===== config.mk =====
export PLATFORM = asap7
export DESIGN_NAME = message_serializer
export DESIGN_NICKNAME = d
export VERILOG_FILES = /design/src/rtl/message_serializer.sv
export SDC_FILE = /design/constraint.sdc
export NUM_CORES = 1
export LEC_CHECK = 0
export BUFFER_PORTS_ARGS = -buffer_cell BUFx4_ASAP7_75t_R
export CAP_MARGIN = 15
export CORE_ASPECT_RATIO = 0.7
export CORE_MARGIN = 1
export CORE_UTILIZATION = 59
export CORNER = TC
export CTS_CLUSTER_SIZE = 40
export DETAILED_ROUTE_END_ITERATION = 7
export PLACE_DENSITY_LB_ADDON = 0.2
export SYNTH_ARGS = -nofsm -noshare
export SYNTH_HDL_FRONTEND = slang
export SYNTH_SLANG_ARGS = --single-unit

===== constraint.sdc =====
# times in ps, capacitances in fF
create_clock -name clk -period 570 [get_ports clk]
set_input_delay 28.5 -clock clk [delete_from_list [all_inputs] [get_ports clk]]
set_output_delay 28.5 -clock clk [all_outputs]
set_load 2 [all_outputs]

===== src/rtl/message_serializer.sv =====
// message_serializer: parallel-to-serial front end with a one-word holding buffer
module message_serializer #(
    parameter int   WIDTH     = 8,
    parameter bit   MSB_FIRST = 1'b1,
    parameter logic IDLE_BIT  = 1'b0
) (
    input  logic             clk,
    input  logic             reset,
    input  logic [WIDTH-1:0] data_in,
    input  logic             load_valid,
    output logic             load_ready,
    output logic             out_bit,
    output logic             out_valid,
    output logic             frame_done
);
    localparam int CW = $clog2(WIDTH);
    localparam logic [CW-1:0] LAST = CW'(WIDTH - 1);
    localparam logic [0:0] S_IDLE  = 1'b0;
    localparam logic [0:0] S_SHIFT = 1'b1;

    logic [0:0]       state, n_state;
    logic [WIDTH-1:0] sh, n_sh, hold;
    logic [CW-1:0]    cnt, n_cnt, idx;
    logic             hold_full, acc, last;

    assign load_ready = !hold_full && !reset;
    assign acc        = load_valid && load_ready;
    assign last       = state == S_SHIFT && cnt == LAST;

    // next word/position: start from idle, hand off from hold, bypass on the last bit, or advance
    always_comb begin
        n_state = state;
        n_sh    = sh;
        n_cnt   = cnt;
        if (state == S_IDLE) begin
            if (acc) begin
                n_state = S_SHIFT;
                n_sh    = data_in;
                n_cnt   = '0;
            end
        end else if (last) begin
            n_cnt = '0;
            if (hold_full) n_sh = hold;
            else if (acc) n_sh = data_in;
            else n_state = S_IDLE;
        end else begin
            n_cnt = cnt + CW'(1);
        end
        idx = MSB_FIRST ? LAST - n_cnt : n_cnt;
    end

    // state, holding buffer and registered serial outputs precomputed from next state
    always_ff @(posedge clk) begin
        if (reset) begin
            state      <= S_IDLE;
            cnt        <= '0;
            hold_full  <= 1'b0;
            out_bit    <= IDLE_BIT;
            out_valid  <= 1'b0;
            frame_done <= 1'b0;
        end else begin
            state      <= n_state;
            sh         <= n_sh;
            cnt        <= n_cnt;
            out_valid  <= n_state == S_SHIFT;
            out_bit    <= n_state == S_SHIFT ? n_sh[idx] : IDLE_BIT;
            frame_done <= n_state == S_SHIFT && n_cnt == LAST;
            if (last && hold_full) begin
                hold_full <= 1'b0;
            end else if (acc && state == S_SHIFT && !last) begin
                hold      <= data_in;
                hold_full <= 1'b1;
            end
        end
    end
endmodule

===== asap7_excerpts/config.mk =====
# From asap7/config.mk (excerpt)
# A value set with ?= is a default, which the design's own settings replace.
export DONT_USE_CELLS          = *x1p*_ASAP7* *xp*_ASAP7*
export DONT_USE_CELLS          += SDF* ICG*
export PLACE_DENSITY ?= 0.60
export MIN_ROUTING_LAYER       ?= M2
export MIN_CLK_ROUTING_LAYER   ?= M4
export MAX_ROUTING_LAYER       ?= M7

===== asap7_excerpts/tech.lef =====
# From asap7/lef/asap7_tech_1x_201209.lef (excerpt)
LAYER M1
  TYPE ROUTING ;
  DIRECTION VERTICAL ;
  PITCH 0.036 ;
  WIDTH 0.018 ;
END M1
LAYER M2
  TYPE ROUTING ;
  DIRECTION HORIZONTAL ;
  WIDTH 0.018 ;
  PITCH 0.045 0.036 ;
END M2
LAYER M3
  TYPE ROUTING ;
  DIRECTION VERTICAL ;
  PITCH 0.036 ;
  WIDTH 0.018 ;
END M3
LAYER M4
  TYPE ROUTING ;
  DIRECTION HORIZONTAL ;
  PITCH 0.048 ;
  WIDTH 0.024 ;
END M4
LAYER M5
  TYPE ROUTING ;
  DIRECTION VERTICAL ;
  PITCH 0.048 ;
  WIDTH 0.024 ;
END M5
LAYER M6
  TYPE ROUTING ;
  DIRECTION HORIZONTAL ;
  PITCH 0.064 ;
  WIDTH 0.032 ;
END M6
LAYER M7
  TYPE ROUTING ;
  DIRECTION VERTICAL ;
  PITCH 0.064 ;
  WIDTH 0.032 ;
  TYPE ROUTING ;
  DIRECTION VERTICAL ;
END M7
# From asap7/lef/asap7sc7p5t_28_R_1x_220121a.lef (excerpt)
SITE asap7sc7p5t
  CLASS CORE ;
  SIZE 0.054 BY 0.270 ;
END asap7sc7p5t

===== asap7_excerpts/setRC.tcl =====
# From asap7/setRC.tcl (excerpt)
# Resistance in kohm and capacitance in fF, per um of wire. Final timing uses extracted values instead.
set_layer_rc -layer M2 -resistance 4.62311E-02 -capacitance 1.84542E-01
set_layer_rc -layer M3 -resistance 3.63251E-02 -capacitance 1.53955E-01
set_layer_rc -layer M4 -resistance 2.03083E-02 -capacitance 1.89434E-01
set_layer_rc -layer M5 -resistance 1.93005E-02 -capacitance 1.71593E-01
set_layer_rc -layer M6 -resistance 1.18619E-02 -capacitance 1.76146E-01
set_layer_rc -layer M7 -resistance 1.25311E-02 -capacitance 1.47030E-01
set_wire_rc -signal -resistance 3.23151E-02 -capacitance 1.73323E-01
set_wire_rc -clock -resistance 5.13971E-02 -capacitance 1.44549E-01

===== asap7_excerpts/cells.lib =====
/* An excerpt, not the whole library; the values are those that the flow read. Cells: for some kinds
   of gate, the type with the most total area after synthesis of run 1. Some cells of the worst
   setup path after layout of run 1 are included. Delay tables are given for some arcs of that path.
   Units and nominal conditions, the same in each file, are given once. Other cells, attributes and
   tables are omitted. */
/* asap7/lib/NLDM/asap7sc7p5t_OA_RVT_TT_nldm_211120.lib.gz */
library (asap7sc7p5t_OA_RVT_TT_nldm_211120) {
  delay_model : table_lookup;
  capacitive_load_unit (1,ff);
  leakage_power_unit : "1pW";
  time_unit : "1ps";
  voltage_unit : "1V";
  input_threshold_pct_fall : 50;
  input_threshold_pct_rise : 50;
  nom_temperature : 25;
  nom_voltage : 0.7;
  output_threshold_pct_fall : 50;
  output_threshold_pct_rise : 50;
  slew_lower_threshold_pct_fall : 10;
  slew_lower_threshold_pct_rise : 10;
  slew_upper_threshold_pct_fall : 90;
  slew_upper_threshold_pct_rise : 90;
  operating_conditions (PVT_0P7V_25C) {
    process : 1;
    temperature : 25;
    voltage : 0.7;
  }
  cell (OA21x2_ASAP7_75t_R) {
    area : 0.10206;
    leakage_power () {
      value : 177.822;
    }
    pin (Y) {
      direction : output;
      function : "(A1 * B) + (A2 * B)";
    }
    pin (A1) {
      direction : input;
      capacitance : 0.554684;
    }
    pin (A2) {
      direction : input;
      capacitance : 0.584891;
    }
    pin (B) {
      direction : input;
      capacitance : 0.572654;
    }
  }
}
/* asap7/lib/NLDM/asap7sc7p5t_SEQ_RVT_TT_nldm_220123.lib */
library (asap7sc7p5t_SEQ_RVT_TT_nldm_220123) {
  cell (DFFHQNx1_ASAP7_75t_R) {
    area : 0.2916;
    leakage_power () {
      value : 229.737;
    }
    pin (QN) {
      direction : output;
      function : "IQN";
    }
    pin (CLK) {
      direction : input;
      capacitance : 0.474736;
    }
    pin (D) {
      direction : input;
      capacitance : 0.558822;
    }
    ff (IQN,IQNN) {
      clocked_on : "CLK";
      next_state : "!D";
    }
  }
}
/* asap7/lib/NLDM/asap7sc7p5t_SIMPLE_RVT_TT_nldm_211120.lib.gz */
library (asap7sc7p5t_SIMPLE_RVT_TT_nldm_211120) {
  lu_table_template (delay_template_7x7_x1) {
    variable_1 : input_net_transition;
    variable_2 : total_output_net_capacitance;
  }
  cell (AND4x2_ASAP7_75t_R) {
    area : 0.11664;
    pin (Y) {
      direction : output;
      function : "(A * B * C * D)";
      timing () {
        related_pin : "B";
        timing_sense : positive_unate;
        timing_type : combinational;
        cell_rise (delay_template_7x7_x1) {
          index_1 ("5, 10, 20, 40, 80, 160, 320");
          index_2 ("1.44, 2.88, 5.76, 11.52, 23.04, 46.08, 92.16");
          values ( \
            "34.2603, 38.9979, 46.6861, 59.7203, 83.4373, 129.367, 220.669", \
            "35.3562, 40.0818, 47.7807, 60.8208, 84.5404, 130.483, 221.77", \
            "37.5603, 42.3004, 49.9744, 63.0118, 86.7342, 132.664, 223.964", \
            "42.3381, 47.066, 54.6744, 67.7017, 91.4397, 137.38, 228.681", \
            "49.8737, 54.7035, 62.5484, 75.7512, 99.5903, 145.544, 236.857", \
            "61.0516, 66.0175, 74.0394, 87.3898, 111.277, 157.624, 248.915", \
            "77.1802, 82.6442, 90.9704, 104.506, 128.449, 174.698, 266.473" \
          );
        }
      }
    }
    pin (A) {
      direction : input;
      capacitance : 0.594102;
    }
    pin (B) {
      direction : input;
      capacitance : 0.551155;
    }
    pin (C) {
      direction : input;
      capacitance : 0.548683;
    }
    pin (D) {
      direction : input;
      capacitance : 0.565816;
    }
  }
  cell (NAND2x1_ASAP7_75t_R) {
    area : 0.08748;
    leakage_power () {
      value : 91.2355;
    }
    pin (Y) {
      direction : output;
      function : "(!A) + (!B)";
    }
    pin (A) {
      direction : input;
      capacitance : 0.990183;
    }
    pin (B) {
      direction : input;
      capacitance : 0.990331;
    }
  }
  cell (OR2x2_ASAP7_75t_R) {
    area : 0.08748;
    pin (Y) {
      direction : output;
      function : "(A) + (B)";
      timing () {
        related_pin : "A";
        timing_sense : positive_unate;
        timing_type : combinational;
        cell_fall (delay_template_7x7_x1) {
          index_1 ("5, 10, 20, 40, 80, 160, 320");
          index_2 ("1.44, 2.88, 5.76, 11.52, 23.04, 46.08, 92.16");
          values ( \
            "23.2918, 26.7255, 32.4017, 42.4112, 61.4513, 99.0137, 173.956", \
            "24.6665, 28.09, 33.7801, 43.8243, 62.8844, 100.444, 175.38", \
            "27.2694, 30.695, 36.3814, 46.4346, 65.4767, 103.042, 177.969", \
            "31.9169, 35.3714, 41.1203, 51.1075, 70.1353, 107.706, 182.579", \
            "38.7276, 42.3863, 48.3044, 58.5858, 77.6791, 115.239, 190.132", \
            "48.0485, 51.9842, 58.2556, 68.774, 88.0652, 125.72, 200.74", \
            "60.8858, 65.2665, 72.0401, 82.9915, 102.564, 140.017, 214.952" \
          );
        }
      }
    }
    pin (A) {
      direction : input;
      capacitance : 0.506717;
    }
    pin (B) {
      direction : input;
      capacitance : 0.520764;
    }
  }
  cell (OR3x1_ASAP7_75t_R) {
    area : 0.08748;
    leakage_power () {
      value : 98.7865;
    }
    pin (Y) {
      direction : output;
      function : "(A) + (B) + (C)";
    }
    pin (A) {
      direction : input;
      capacitance : 0.591509;
    }
    pin (B) {
      direction : input;
      capacitance : 0.553062;
    }
    pin (C) {
      direction : input;
      capacitance : 0.553348;
    }
  }
}

### Word level (Yosys, flattened, before mapping)

Index checks and enable logic that the tools add are counted.

| storage, ports and cells | value |
|---|---|
| register bits after elaboration | 23 |
| input port bits | 11 |
| output and inout port bits | 4 |
| word-level logic and storage cells | 41 |

| operators by class | value |
|---|---|
| add/sub/neg operators | 2 |
| $lt $le $gt $ge | 1 |
| eq/ne operators | 2 |
| muxes and demuxes | 13 |
| bitwise operators | 3 |
| reductions and logical operators | 13 |

Operators with widths:

| operator | number |
|---|---|
| 8-bit 2-to-1 mux | 4 |
| 3-bit 2-to-1 mux | 3 |
| 1-bit logical AND | 7 |
| 3-bit equality test, second input constant | 2 |
| 1-bit 2-to-1 mux | 5 |
| 3-bit by 4-bit less-than comparator with 1-bit output, second input constant | 1 |
| 2-bit OR reduction | 2 |
| 3-bit by 1-bit adder with 3-bit output, second input constant | 1 |
| 1-bit binary-select mux with 3-bit select | 1 |
| 1-bit logical NOT | 3 |
| 1-bit NOT | 3 |
| 3-bit AND reduction | 1 |
| 3-bit subtractor, first input constant | 1 |

### Longest topological paths before layout

Gate-level depths: netlist of run 1.

| logic depth | value |
|---|---|
| word-level depth | 9 |
| gate-level depth with buffers | 9 |
| gate-level depth less buffers | 6 |

### Least setup slack after synthesis of run 1

Ideal clock, no wire load.

| timing path | value |
|---|---|
| path kind | register to register |
| start point | register cnt[2] |
| end point | register hold[7] |
| setup time | 17.5 ps |
| arrival time | 257.8 ps |
| required time | 552.5 ps |
| setup slack | 294.7 ps |
| stages on the path, launching flop included | 9 |
| path buffers | 3 |
| clock period less this slack | 275.3 ps |
| path through | DFFHQNx1 -> NOR3x1 -> OR2x2 -> BUFx4f -> OR2x2 -> BUFx4f -> BUFx4f -> NAND2x1 -> OA21x2 |

| between the ends | value |
|---|---|
| word-level cells in the longest chain between the ends | 5 |
| elaborated cells on any way between the ends | 7 |
| those cells by class | eq/ne: 1; bitwise: 1; reduce/logical: 5 |

Ends and longest elaborated chain:

| element | RTL line | RTL |
|---|---|---|
| from (decl) | 23 | `logic [CW-1:0] cnt, n_cnt, idx;` |
| from (signal assigned) | 64 | `cnt <= n_cnt;` |
| 3-bit equality test * | 28 | `assign last = state == S_SHIFT && cnt == LAST;` |
| 1-bit logical AND * | 28 |  |
| 1-bit logical NOT / 1-bit logical AND (equally long branches) | 70, 68 |  |
| 1-bit logical AND / 1-bit NOT (equally long branches) | n/a |  |
| 3-bit AND reduction (no source line) * | n/a |  |
| to (signal assigned) | 71 | `hold <= data_in;` |
| to (decl) | 22 | `logic [WIDTH-1:0] sh, n_sh, hold;` |

Mark *: on every way between the ends. The rest lies on a longest branch, timed or not.
A chain may end at the register's enable or synchronous reset.

### Final worst setup path of run 1

| timing path | value |
|---|---|
| start point | register cnt[0] |
| end point | register out_bit |

| between the ends | value |
|---|---|
| word-level cells in the longest chain between the ends | 7 |
| elaborated cells on any way between the ends | 15 |
| those cells by class | add/sub: 2; eq/ne: 1; mux: 9; bitwise: 1; reduce/logical: 2 |

Ends and longest elaborated chain:

| element | RTL line | RTL |
|---|---|---|
| parallel branches: the longest is 7 deep, another holds 3-bit by 1-bit adder with 3-bit output | n/a |  |
| to (signal assigned) | 66 | `out_bit <= n_state == S_SHIFT ? n_sh[idx] : IDLE_BIT;` |
| to (decl) | 12 | `output logic out_bit,` |

Several ways; the timed one is not identified. The select of a mux whose other input is x is not followed.

### Use of the excerpt's cells after synthesis of run 1

Cells by type:

| cell type | number | area of all instances (µm²) |
|---|---|---|
| DFFHQNx1 | 23 | 6.707 |
| OA21x2 | 18 | 1.837 |
| OR3x1 | 13 | 1.137 |
| NAND2x1 | 12 | 1.050 |
| OR2x2 | 3 | 0.262 |
| AND4x2 | 1 | 0.117 |
| types not in the excerpt (19) | 84 | 8.952 |
| all cells | 154 | 20.062 |

### Cell delays on the worst setup path of the routed design of run 1

Loads are pin plus wire capacitance. Wire resistance can move a delay away from a plain table lookup.

| start of the path | value |
|---|---|
| path kind | register to register |
| launch clock arrival | 48.4 ps |

Arc by arc:

| cell type | arc | transitions | wire delay to the input (ps) | input slew (ps) | fanout | load (fF) | cell delay (ps) |
|---|---|---|---|---|---|---|---|
| DFFHQNx1 | CLK -> QN | rise -> fall | 0.0 | 37.9 | 8 | 7.04 | 85.7 |
| OR2x2 | A -> Y | fall -> fall | 0.6 | 63.6 | 2 | 1.15 | 35.2 |
| OR4x1 | D -> Y | fall -> fall | 0.1 | 11.5 | 8 | 9.87 | 72.9 |
| OAI22x1 | B1 -> Y | fall -> rise | 1.5 | 79.9 | 2 | 1.60 | 30.9 |
| OA211x2 | A1 -> Y | rise -> rise | 0.2 | 37.1 | 1 | 0.72 | 33.3 |
| OR4x1 | C -> Y | rise -> rise | 0.1 | 11.4 | 1 | 0.68 | 16.5 |
| AND4x2 | B -> Y | rise -> rise | 0.1 | 9.7 | 1 | 0.78 | 33.1 |

| end of the path | value |
|---|---|
| arrival time | 358.7 ps |
| required time | 610.5 ps |
| setup slack | 251.8 ps |

==> results of run 1 <==
==> worst reg2reg max path, stage delays in order (launching register included) <==
cell                  delay, ps
DFFHQNx1_ASAP7_75t_R         86
OR2x2_ASAP7_75t_R            36
OR4x1_ASAP7_75t_R            73
OAI22x1_ASAP7_75t_R          32
OA211x2_ASAP7_75t_R          34
OR4x1_ASAP7_75t_R            17
AND4x2_ASAP7_75t_R           33
==> worst min path at each step <==
stage,from,end,slack [ps],depth (start not counted)
2_1_floorplan,data_in[0],hold[0],39,1
5_1_grt,data_in[4],hold[4],0.2,2
4_1_cts,data_in[0],hold[0],0.3,2
3_5_place_dp,reset,hold_full,64,2
3_3_place_gp,reset,hold_full,63,2
6_report,data_in[4],hold[4],1,2
==> synthesized netlist by cell type <==
cell type             instances  area (µm²)
OAI22x1_ASAP7_75t_R           8       1.166
BUFx6f_ASAP7_75t_R            4      0.5832
AND3x1_ASAP7_75t_R            4      0.3499
INVx2_ASAP7_75t_R             2      0.1166
AO22x1_ASAP7_75t_R            2      0.2624
AO211x2_ASAP7_75t_R           1      0.2333
AO21x1_ASAP7_75t_R            7      0.6124
INVx1_ASAP7_75t_R            14      0.6124
NOR2x1_ASAP7_75t_R            2      0.1750
AND4x2_ASAP7_75t_R            1      0.1166
BUFx4f_ASAP7_75t_R            3      0.3499
AO31x2_ASAP7_75t_R            2      0.4666
AND2x2_ASAP7_75t_R            5      0.4374
BUFx2_ASAP7_75t_R             3      0.2187
OR3x1_ASAP7_75t_R            13       1.137
BUFx8_ASAP7_75t_R             1      0.1750
NAND2x1_ASAP7_75t_R          12       1.050
OA31x2_ASAP7_75t_R            2      0.4374
DFFHQNx1_ASAP7_75t_R         23       6.707
OA21x2_ASAP7_75t_R           18       1.837
NOR3x1_ASAP7_75t_R            2      0.3208
OR4x1_ASAP7_75t_R             9      0.9185
OR2x2_ASAP7_75t_R             3      0.2624
AOI21x1_ASAP7_75t_R           2      0.2333
OA211x2_ASAP7_75t_R          11       1.283
==> report_power, final <==
part / switching, µW / internal, µW / total, µW
logic: 15.8 / 21.9 / 37.8
clock network: 15.2 / 12.8 / 28.0
registers: 7.75 / 60.6 / 68.3
total: 38.8 / 95.3 / 134
==> per-stage QoR <==
stage,hold slack [ps],instances
detailed placement,64.13,191
global route,0.1676,200
floorplan,39.34,154
CTS,0.2883,195
finish,1.414,200
global placement,62.85,191
==> layout make-up <==
cell class / count / area [µm²] / area share, %
timing repair buffer: 19 / 1.793 / 8.173
multi-input combinational: 104 / 11.30 / 51.50
inverter: 16 / 0.7290 / 3.322
clock buffer: 4 / 0.4228 / 1.927
tap: 34 / 0.9914 / 4.518
sequential: 23 / 6.707 / 30.56
==> sequential cells by signal, summed over array words and instances (netlist names) <==
name	flops
sh	8
cnt	3
out_bit	1
state	1
hold	8
frame_done	1
hold_full	1
==> routing by layer <==
metal	routed length, µm	share of wire [%]	vias to the layer above
M3	173	46	111
M7	0	0	-
M6	0	0	0
M2	153	40	803
M1	-	-	576
M4	43	11	12
M5	10	2.6	0
==> cell families after synthesis <==
logic type	share of synthesized area [%]
AO/OA/AOI/OAI	32.56
AND/OR/NAND/NOR	23.76
buffers and inverters	10.25
flip-flops	33.43
==> run metrics, run 1 <==
Yosys warning total 1; number of maximum-capacitance violations 0; number of buffers between clock root and the deepest sink 2; cell area after synthesis 20.06 µm²; maximum frequency from static timing analysis 3142 MHz; CTS sink count 23; depth of the worst register-to-register path 6; global-route wire length before repair 632 µm; IR drop worst, VDD 0.001335 V; mean routed wirelength per cell 1.900 µm; std cell rows 17; M3 track utilization from global routing 14.74%; highest fanout seen on the critical path 8; count of H-tree levels built during CTS 1; arrival time worst endpoint 359 ps; Post-CTS Repair Setup Buffers 0; area of the die 61.69 µm²; number of antenna repair diodes 0; net total in the final layout 178; final number of max-transition violations 0; DR vias 1502; final core utilization 69.16%; total length of routed wires 380 µm; Hold Path Class in2reg; Syn Inst Count 154; maximum number of pins on one net before global-route repair 21; number of global-route vias before repair 1341; synthesized flop and latch total 23; Tcrit/Tclk final 55.83%; net count after synthesis 165; clock-pin slew of the registers on the worst-case setup and hold paths 43 ps; destination of the critical timing path out_bit; GRT Residual Overflow 0; slack of the critical path 251.8 ps; commonest cells after routing, fill and taps aside 23 x DFFHQNx1_ASAP7_75t_R, 18 x OA21x2_ASAP7_75t_R, 14 x INVx1_ASAP7_75t_R, 14 x BUFx4_ASAP7_75t_R, 13 x OR3x1_ASAP7_75t_R; remaining routing DRC violations 0; grt M2 use 19.24%; category of the most critical setup path reg2reg; cell area after placement 21.16 µm²; endpoint kind of the worst setup timing path flip-flop; number of setup violations in the final report 0; number of hold-repair buffers added at the cts stage 0; GRT M4 Usage 3.061%; Tot Pwr 134.1 µW; Crit. Startpoint cnt[0]; Min Clock Period, post-route 318.2 ps; Initial Util 63.24%; Crit-path slowest cell DFFHQNx1_ASAP7_75t_R; DPL Wire Length 266.3 µm; height of the die 6.878 µm; Area Overhead vs Synth 9.375%; RePlAce Congestion 0.5150; transition time of the tightest slew-check pin 98.64 ps; DP Worst Slack 252.8 ps; count of input and output buffers 14; worst relative slew slack 69.17%; core area 31.73 µm²; fill cell instance count of the final layout 163; run status finished clean; power density over the cells 6113 nW/µm²; commonest non-fill, non-tap cell in the layout DFFHQNx1_ASAP7_75t_R; critical path's largest stage delay 86 ps; I/O pin count 15; Vias/cell 7.510; number of buffers created by CTS 3; Final Cell Area 21.94 µm²; FF-to-FF Start cnt[0]; Global Route Usage Sum 7.975%; cell repeated most along the worst path OR4x1_ASAP7_75t_R; count of endpoints failing hold in the final timing report 0; busiest grt layer M2; clock latency on the worst-skew pair 51 ps; post-cts resize count 0; r2r setup slk 252 ps; Pleak 0.01820 µW; Largest delay share family, worst path simple AND/OR/NAND/NOR gates; post-detailed-route count of antenna-violating nets 0; chip width 8.969 µm; Bufs and invs on worst path 0; number of detailed-routing iterations run before antenna repair 2; destination of the worst register-to-register timing path out_bit; setup repair after global routing missed its margin no; number of distinct library cells after synthesis 25; data required time of the worst path 610 ps; syn avg cell area 0.1303 µm²; TritonCTS clock tree done; Setup crit start kind flip-flop; fraction of final layout cells with drive strength greater than 1 40.96%; Total Neg Setup Slack 0 ps; CTS Root Cell BUFx2_ASAP7_75t_R; iteration-0 DRC count of the detailed router 45; ordered cell list for the critical path OR2x2, OR4x1, OAI22x1, OA211x2, OR4x1, AND4x2; count of cell instances traversed by the critical path 6; Clock Skew 6.417 ps; Seq/Total Area, Yosys 33.43%
No activity file was read; power rests on OpenSTA's default activity.
==> run 2, diff against run 1 <==
Settings changed: ABC_AREA from default to 1.
Clock period 570 ps to 320 ps, I/O delays scaled along.
==> run 2 against run 1 <==
  * Synthesized cell count increased by 9.1%
  * Register-to-register slack got worse by 230 ps
  * Cell count increased by 13%
  * Area after synthesis increased by 2.1%
  * Highest routed layer unchanged
  * Maximum frequency increased by 7.7%
  * Clock skew decreased by 1.9 ps
  * Utilization increased by 4.2 points
==> run metrics, run 2 <==
commonest non-fill, non-tap cell in the layout NOR2x1_ASAP7_75t_R (was DFFHQNx1_ASAP7_75t_R); Area Overhead vs Synth 14.45% (was 9.375%); endpoint kind of the worst setup timing path flip-flop (unchanged); mean routed wirelength per cell 1.655 µm (was 1.900 µm); Seq/Total Area, Yosys 32.74% (was 33.43%); Post-CTS Repair Setup Buffers 0 (unchanged); Initial Util 64.07% (was 63.24%); main area contributors after synthesis DFFHQNx1_ASAP7_75t_R 33%, NOR2x1_ASAP7_75t_R 12%, AO21x1_ASAP7_75t_R 8.1% (was DFFHQNx1_ASAP7_75t_R 33%, OA21x2_ASAP7_75t_R 9.2%, OA211x2_ASAP7_75t_R 6.4%); maximum frequency from static timing analysis 3383 MHz (was 3142 MHz); maximum number of pins on one net before global-route repair 16 (was 21); final non-filler cell total 226 (was 200); top-area cell type share of the netlist area 32.74% (was 33.43%); remaining routing DRC violations 0 (unchanged); data required time of the worst path 358 ps (was 610 ps); clock latency on the worst-skew pair 49 ps (was 51 ps); CTS Root Cell BUFx2_ASAP7_75t_R (unchanged); asr flop ratio synth 0% (unchanged); core area 31.97 µm² (was 31.73 µm²); post-detailed-route count of antenna-violating nets 0 (unchanged); post-synth top area cell DFFHQNx1_ASAP7_75t_R (unchanged); power density over the cells 10710 nW/µm² (was 6113 nW/µm²); CTS sink count 23 (unchanged); FF-to-FF Start hold_full (was cnt[0]); DPL Wire Length 297.3 µm (was 266.3 µm); slack of the critical path 24.39 ps (was 251.8 ps); number of detailed-routing iterations run before antenna repair 2 (unchanged); net total in the final layout 204 (was 178); GRT M4 Usage 3.469% (was 3.061%); Syn Inst Count 168 (was 154); grt M2 use 17.50% (was 19.24%); Setup crit start kind flip-flop (unchanged); DR vias 1460 (was 1502); global-route wire length before repair 636 µm (was 632 µm); arrival time worst endpoint 334 ps (was 359 ps); number of global-route vias before repair 1441 (was 1341); clock-pin slew of the registers on the worst-case setup and hold paths 39 ps (was 43 ps); fill cell instance count of the final layout 169 (was 163); Min Clock Period, post-route 295.6 ps (was 318.2 ps); number of setup violations in the final report 0 (unchanged); run status finished clean (unchanged); Pleak 0.02006 µW (was 0.01820 µW); depth of the worst register-to-register path 11 (was 6); RePlAce Congestion 0.5457 (was 0.5150); std cell rows 17 (unchanged); end point of the most critical hold path hold[3] (was hold[4]); M3 track utilization from global routing 16.03% (was 14.74%); number of antenna repair diodes 0 (unchanged); number of buffers created by CTS 3 (unchanged); setup repair after global routing missed its margin no (unchanged); commonest cells after routing, fill and taps aside 27 x NOR2x1_ASAP7_75t_R, 23 x DFFHQNx1_ASAP7_75t_R, 19 x AO21x1_ASAP7_75t_R, 18 x INVx1_ASAP7_75t_R, 14 x BUFx4_ASAP7_75t_R (was 23 x DFFHQNx1_ASAP7_75t_R, 18 x OA21x2_ASAP7_75t_R, 14 x INVx1_ASAP7_75t_R, 14 x BUFx4_ASAP7_75t_R, 13 x OR3x1_ASAP7_75t_R); number of distinct library cells after synthesis 28 (was 25); busiest grt layer M2 (unchanged); I/O pin count 15 (unchanged); GRT Residual Overflow 0 (unchanged); count of input and output buffers 14 (unchanged); fraction of final layout cells with drive strength greater than 1 32.29% (was 40.96%); launch instance of the worst min-delay path data_in[3] (was data_in[4]); Tot Pwr 251.2 µW (was 134.1 µW); total instance count after detailed placement 213 (was 191); iteration-0 DRC count of the detailed router 14 (was 45); TritonCTS clock tree done (unchanged); Global Route Usage Sum 8.014% (was 7.975%); area of the die 62.65 µm² (was 61.69 µm²); destination of the worst register-to-register timing path out_bit (unchanged); Hold Crit Depth 3 (was 2); cell area after synthesis 20.49 µm² (was 20.06 µm²); IR drop worst, VDD 0.002583 V (was 0.001335 V); total length of routed wires 374 µm (was 380 µm); Vias/cell 6.460 (was 7.510); synthesized flop and latch total 23 (unchanged); Total Neg Setup Slack 0 ps (unchanged); Hold Path Class in2reg (unchanged); transition time of the tightest slew-check pin 89.71 ps (was 98.64 ps); net count after synthesis 179 (was 165); syn avg cell area 0.1219 µm² (was 0.1303 µm²); category of the most critical setup path reg2reg (unchanged); hold slack final 6.203 ps (was 1.414 ps); worst relative slew slack 71.96% (was 69.17%); Tcrit/Tclk final 92.38% (was 55.83%); number of maximum-capacitance violations 0 (unchanged); count of H-tree levels built during CTS 1 (unchanged); biggest regs hold (8), sh (8), cnt (3) (unchanged); r2r setup slk 24 ps (was 252 ps); final number of max-transition violations 0 (unchanged); highest fanout seen on the critical path 8 (unchanged); Clock Skew 4.509 ps (was 6.417 ps); Yosys warning total 1 (unchanged); number of buffers between clock root and the deepest sink 2 (unchanged); DP Worst Slack 27.89 ps (was 252.8 ps); height of the die 6.929 µm (was 6.878 µm); most numerous cell types in the synthesized netlist 27 x NOR2x1_ASAP7_75t_R, 23 x DFFHQNx1_ASAP7_75t_R, 19 x AO21x1_ASAP7_75t_R (was 23 x DFFHQNx1_ASAP7_75t_R, 18 x OA21x2_ASAP7_75t_R, 14 x INVx1_ASAP7_75t_R); chip width 9.042 µm (was 8.969 µm); count of endpoints failing hold in the final timing report 0 (unchanged); most common cell in the synthesized netlist NOR2x1_ASAP7_75t_R (was DFFHQNx1_ASAP7_75t_R); Most used DFF post-synth DFFHQNx1_ASAP7_75t_R (unchanged)
[run 2: cell types whose count changed after synthesis, sizes merged, moves of 9 or more]
cell	delta
AO21	+12
NOR2	+30
OR3	-12
OA211	-10
OR4	-9
OAI21	+13
[run 2: cells by family (layout without fill, tap and decap cells)]
group	after synthesis	after routing	synth area share (%)
xor+xnor	2	2	1.566
buf+inv	31	55	9.466
flops	23	23	32.74
simple gates	60	60	29.04
compound gates	52	52	27.19
[run 2: layout make-up]
cell class | instances | area, µm² | area share (%)
multi-input cells | 114 | 11.84 | 50.50
well taps | 34 | 0.9914 | 4.229
inverters | 24 | 1.181 | 5.037
repair buffers | 27 | 2.435 | 10.39
clock buffers | 4 | 0.2916 | 1.244
flip-flops and latches | 23 | 6.707 | 28.61
[run 2: through the flow]
stage / area (µm²) / util (%)
final: 23.44 / 73.32
after global routing: 23.44 / 73.32
after CTS: 23.44 / 73.32
after detailed placement: 22.50 / 70.36
after global placement: 22.50 / 70.36
after floorplan: 20.48 / -
[run 2: where the power goes]
group / total (µW) / switching [µW] / internal [µW]
Combinational: 85.9 / 44.7 / 41.2
Clock: 38.4 / 25.6 / 12.8
Sequential: 127 / 15.7 / 111
Total: 251 / 85.9 / 165
[run 2: what timing repair did]
item / CTS / global route
hold buffers: 9 / 0
hold endpoints to repair: 14 / 0
gates resized for setup: 0 / 0
[run 2: per-layer routing]
metal  wire length, µm  share of wire [%]
M7                   0                  0
M6                   0                  0
M5                  11                2.9
M4                  38                 10
M3                 179                 48
M2                 143                 38
[run 2: how the worst max path moves through the flow]
stage | start | to | cells past startpoint
floorplan | hold_full | out_bit | 11
global placement | hold_full | out_bit | 11
detailed placement | hold_full | out_bit | 11
CTS | hold_full | out_bit | 11
global route | hold_full | out_bit | 11
finish | hold_full | out_bit | 11
[run 2: critical path: stages, from the launching register on]
cell and delay (ps):
DFFHQNx1_ASAP7_75t_R 78, INVx2_ASAP7_75t_R 22, NOR2x2_ASAP7_75t_R 28, NAND2x2_ASAP7_75t_R 18, NOR2x2_ASAP7_75t_R 19, NOR2x2_ASAP7_75t_R 23
INVx4_ASAP7_75t_R 15, AND2x4_ASAP7_75t_R 23, OAI21x1_ASAP7_75t_R 12, NAND2x1_ASAP7_75t_R 16, NOR2x1_ASAP7_75t_R 16, NOR2x2_ASAP7_75t_R 12
==> run 3, diff against run 2 <==
Settings changed: CELL_PAD_IN_SITES_DETAIL_PLACEMENT from default to 0, CELL_PAD_IN_SITES_GLOBAL_PLACEMENT from default to 2, CORE_UTILIZATION 59 to 38, SLEW_MARGIN from default to 20.
==> run 3 against run 2 <==
  * Sequential power about the same
  * Flip-flop and latch count did not move
  * Count of clock-buffer cells in the layout did not move
  * First-iteration DRC count increased by 50%
  * Clock skew up 0.11 ps
  * Combinational power is 1% higher
  * Power is 0.28% higher
  * Cell count is 4.9% higher
  * Clock power grew 1%
  * Register-to-register slack lost 2 ps
==> run metrics, run 3 (synthesized netlist as in run 2, its figures left out) <==
count of endpoints failing hold in the final timing report 0 (unchanged); RePlAce Congestion 0.5092 (was 0.5457); slack of the critical path 22.52 ps (was 24.39 ps); number of buffers created by CTS 3 (unchanged); total M4 wirelength after detailed routing 32 µm (was 38 µm); run status finished clean (unchanged); IR drop worst, VDD 0.002986 V (was 0.002583 V); power spent charging and discharging nets 85.86 µW (was 85.90 µW); CTS Root Cell BUFx2_ASAP7_75t_R (unchanged); Hold Crit Depth 3 (unchanged); clock-pin slew of the registers on the worst-case setup and hold paths 41 ps (was 39 ps); Min Clock Period, post-route 297.5 ps (was 295.6 ps); register share of total power 50.0% (was 50.5%); core area 51.96 µm² (was 31.97 µm²); Clock Skew 4.621 ps (was 4.509 ps); Initial Util 39.42% (was 64.07%); TritonCTS clock tree done (unchanged); Global Route Usage Sum 5.714% (was 8.014%); fraction of final layout cells with drive strength greater than 1 32.64% (was 32.29%); iteration-0 DRC count of the detailed router 21 (was 14); proportion of total power due to net switching 34.09% (was 34.20%); Total Neg Setup Slack 0 ps (unchanged); end point of the most critical hold path hold[7] (was hold[3]); destination of the worst register-to-register timing path out_bit (unchanged); clock network fraction of design power 15.4% (was 15.3%); register cell area after layout 6.707 µm² (unchanged); final number of max-transition violations 0 (unchanged); Final Cell Area 23.88 µm² (was 23.44 µm²); transition time of the tightest slew-check pin 69.87 ps (was 89.71 ps); biggest regs hold (8), sh (8), cnt (3) (unchanged); global-route wire length before repair 627 µm (was 636 µm); remaining routing DRC violations 0 (unchanged); number of detailed-routing iterations run before antenna repair 2 (unchanged); Pleak 0.02038 µW (was 0.02006 µW); detailed-routing wirelength on M2 177 µm (was 143 µm); depth of the worst register-to-register path 11 (unchanged); std cell rows 22 (was 17); worst relative slew slack 78.16% (was 71.96%); fill cell instance count of the final layout 260 (was 169); Area Overhead vs Synth 16.58% (was 14.45%); FF-to-FF Start hold_full (unchanged); number of antenna repair diodes 0 (unchanged); net total in the final layout 205 (was 204); commonest non-fill, non-tap cell in the layout NOR2x1_ASAP7_75t_R (unchanged); maximum number of pins on one net before global-route repair 16 (unchanged); chip width 10.78 µm (was 9.042 µm); DPL Wire Length 302 µm (was 297.3 µm); maximum frequency from static timing analysis 3362 MHz (was 3383 MHz); Cell Int Power 166.0 µW (was 165.3 µW); clock latency on the worst-skew pair 49 ps (about the same); Setup crit start kind flip-flop (unchanged); r2r setup slk 23 ps (was 24 ps); endpoint kind of the worst setup timing path flip-flop (unchanged); Hold Path Class in2reg (unchanged); number of global-route vias before repair 1366 (was 1441); DR vias 1413 (was 1460); data required time of the worst path 358 ps (about the same); category of the most critical setup path reg2reg (unchanged); launch instance of the worst min-delay path data_in[7] (was data_in[3]); I/O pin count 15 (unchanged); cell area after placement 22.93 µm² (was 22.50 µm²); commonest cells after routing, fill and taps aside 27 x NOR2x1_ASAP7_75t_R, 23 x DFFHQNx1_ASAP7_75t_R, 19 x AO21x1_ASAP7_75t_R, 18 x INVx1_ASAP7_75t_R, 14 x BUFx4_ASAP7_75t_R (unchanged); post-detailed-route count of antenna-violating nets 0 (unchanged); highest fanout seen on the critical path 8 (unchanged); Vias/cell 5.962 (was 6.460); DP Worst Slack 28.78 ps (was 27.89 ps); count of input and output buffers 14 (unchanged); arrival time worst endpoint 335 ps (was 334 ps); GRT Residual Overflow 0 (unchanged); number of setup violations in the final report 0 (unchanged); highest signal layer in the routed design M5 (unchanged); power density over the cells 10550 nW/µm² (was 10710 nW/µm²); count of H-tree levels built during CTS 1 (unchanged); total length of routed wires 381 µm (was 374 µm); height of the die 8.143 µm (was 6.929 µm); sum of M3 wire segment lengths after detailed routing 163 µm (was 179 µm); area of the die 87.74 µm² (was 62.65 µm²); number of maximum-capacitance violations 0 (unchanged); Tcrit/Tclk final 92.96% (was 92.38%); setup repair after global routing missed its margin no (unchanged); number of buffers between clock root and the deepest sink 2 (unchanged); combinational group share of total power 34.6% (was 34.2%); mean routed wirelength per cell 1.608 µm (was 1.655 µm); CTS sink count 23 (unchanged); area of the multi-input gates 11.84 µm² (unchanged)
## run 3: changes by cell type in the layout (fill, tap and decap cells not counted), sizes merged
cell  before  now
BUF       31   32
## run 3: timing repair
item                      CTS  global route
resized for setup           0             0
hold buffers                9             0
setup buffers               0             0
hold endpoints to repair   14             0
## run 3: how the worst max path moves through the flow
stage | slack, ps | to | from | cells past startpoint
after CTS | 25 | out_bit | hold_full | 11
after floorplan | 42 | out_bit | hold_full | 11
final | 23 | out_bit | hold_full | 11
after detailed placement | 29 | out_bit | hold_full | 11
after global placement | 36 | out_bit | hold_full | 11
after global routing | 14 | out_bit | hold_full | 11
## run 3: power groups by stage
| stage | clock [µW] | sequential [µW] | combinational, µW |
|---|---|---|---|
| after floorplan | 0 | 129 | 73.6 |
| after global placement | 0 | 130 | 85.3 |
| after detailed placement | 0 | 130 | 85.3 |
| after CTS | 39.5 | 126 | 87.6 |
| after global routing | 41.4 | 127 | 91.4 |
| final | 38.9 | 126 | 87.0 |
## run 3: layout make-up
cell class	instances	area share (%)
clock buffers	4	1.221
inverters	24	4.945
multi-input cells	114	49.57
flip-flops and latches	23	28.08
well taps	44	5.372
repair buffers	28	10.81
## run 3: worst max-delay path: stages, from the launching register on
cell and delay [ps]:
DFFHQNx1_ASAP7_75t_R 80, INVx2_ASAP7_75t_R 22, NOR2x2_ASAP7_75t_R 29, NAND2x2_ASAP7_75t_R 18, NOR2x2_ASAP7_75t_R 19, NOR2x2_ASAP7_75t_R 22, INVx4_ASAP7_75t_R 14, AND2x4_ASAP7_75t_R 22
OAI21x1_ASAP7_75t_R 11, NAND2x1_ASAP7_75t_R 16, NOR2x1_ASAP7_75t_R 16, NOR2x2_ASAP7_75t_R 12
## run 3: per-stage QoR
| step | std cells | total power, µW | utilization [%] | hold WS [ps] |
|---|---|---|---|---|
| finish | 237 | 251.9 | 45.96 | 5.073 |
| global placement | 224 | 215.6 | 44.14 | 49.53 |
| detailed placement | 224 | 215.5 | 44.14 | 49.80 |
| floorplan | 168 | 202.6 | - | 24.20 |
| global route | 237 | 259.9 | 45.96 | 4.277 |
| CTS | 237 | 253.3 | 45.96 | 4.939 |
## run 3: metal layers
| layer | vias to the layer above | track usage [%] |
|---|---|---|
| M4 | 9 | 2.402 |
| M5 | 0 | 1.068 |
| M7 | - | 0 |
| M2 | 744 | 14.41 |
| M3 | 69 | 10.15 |
| M6 | 0 | 0 |
| M1 | 591 | - |
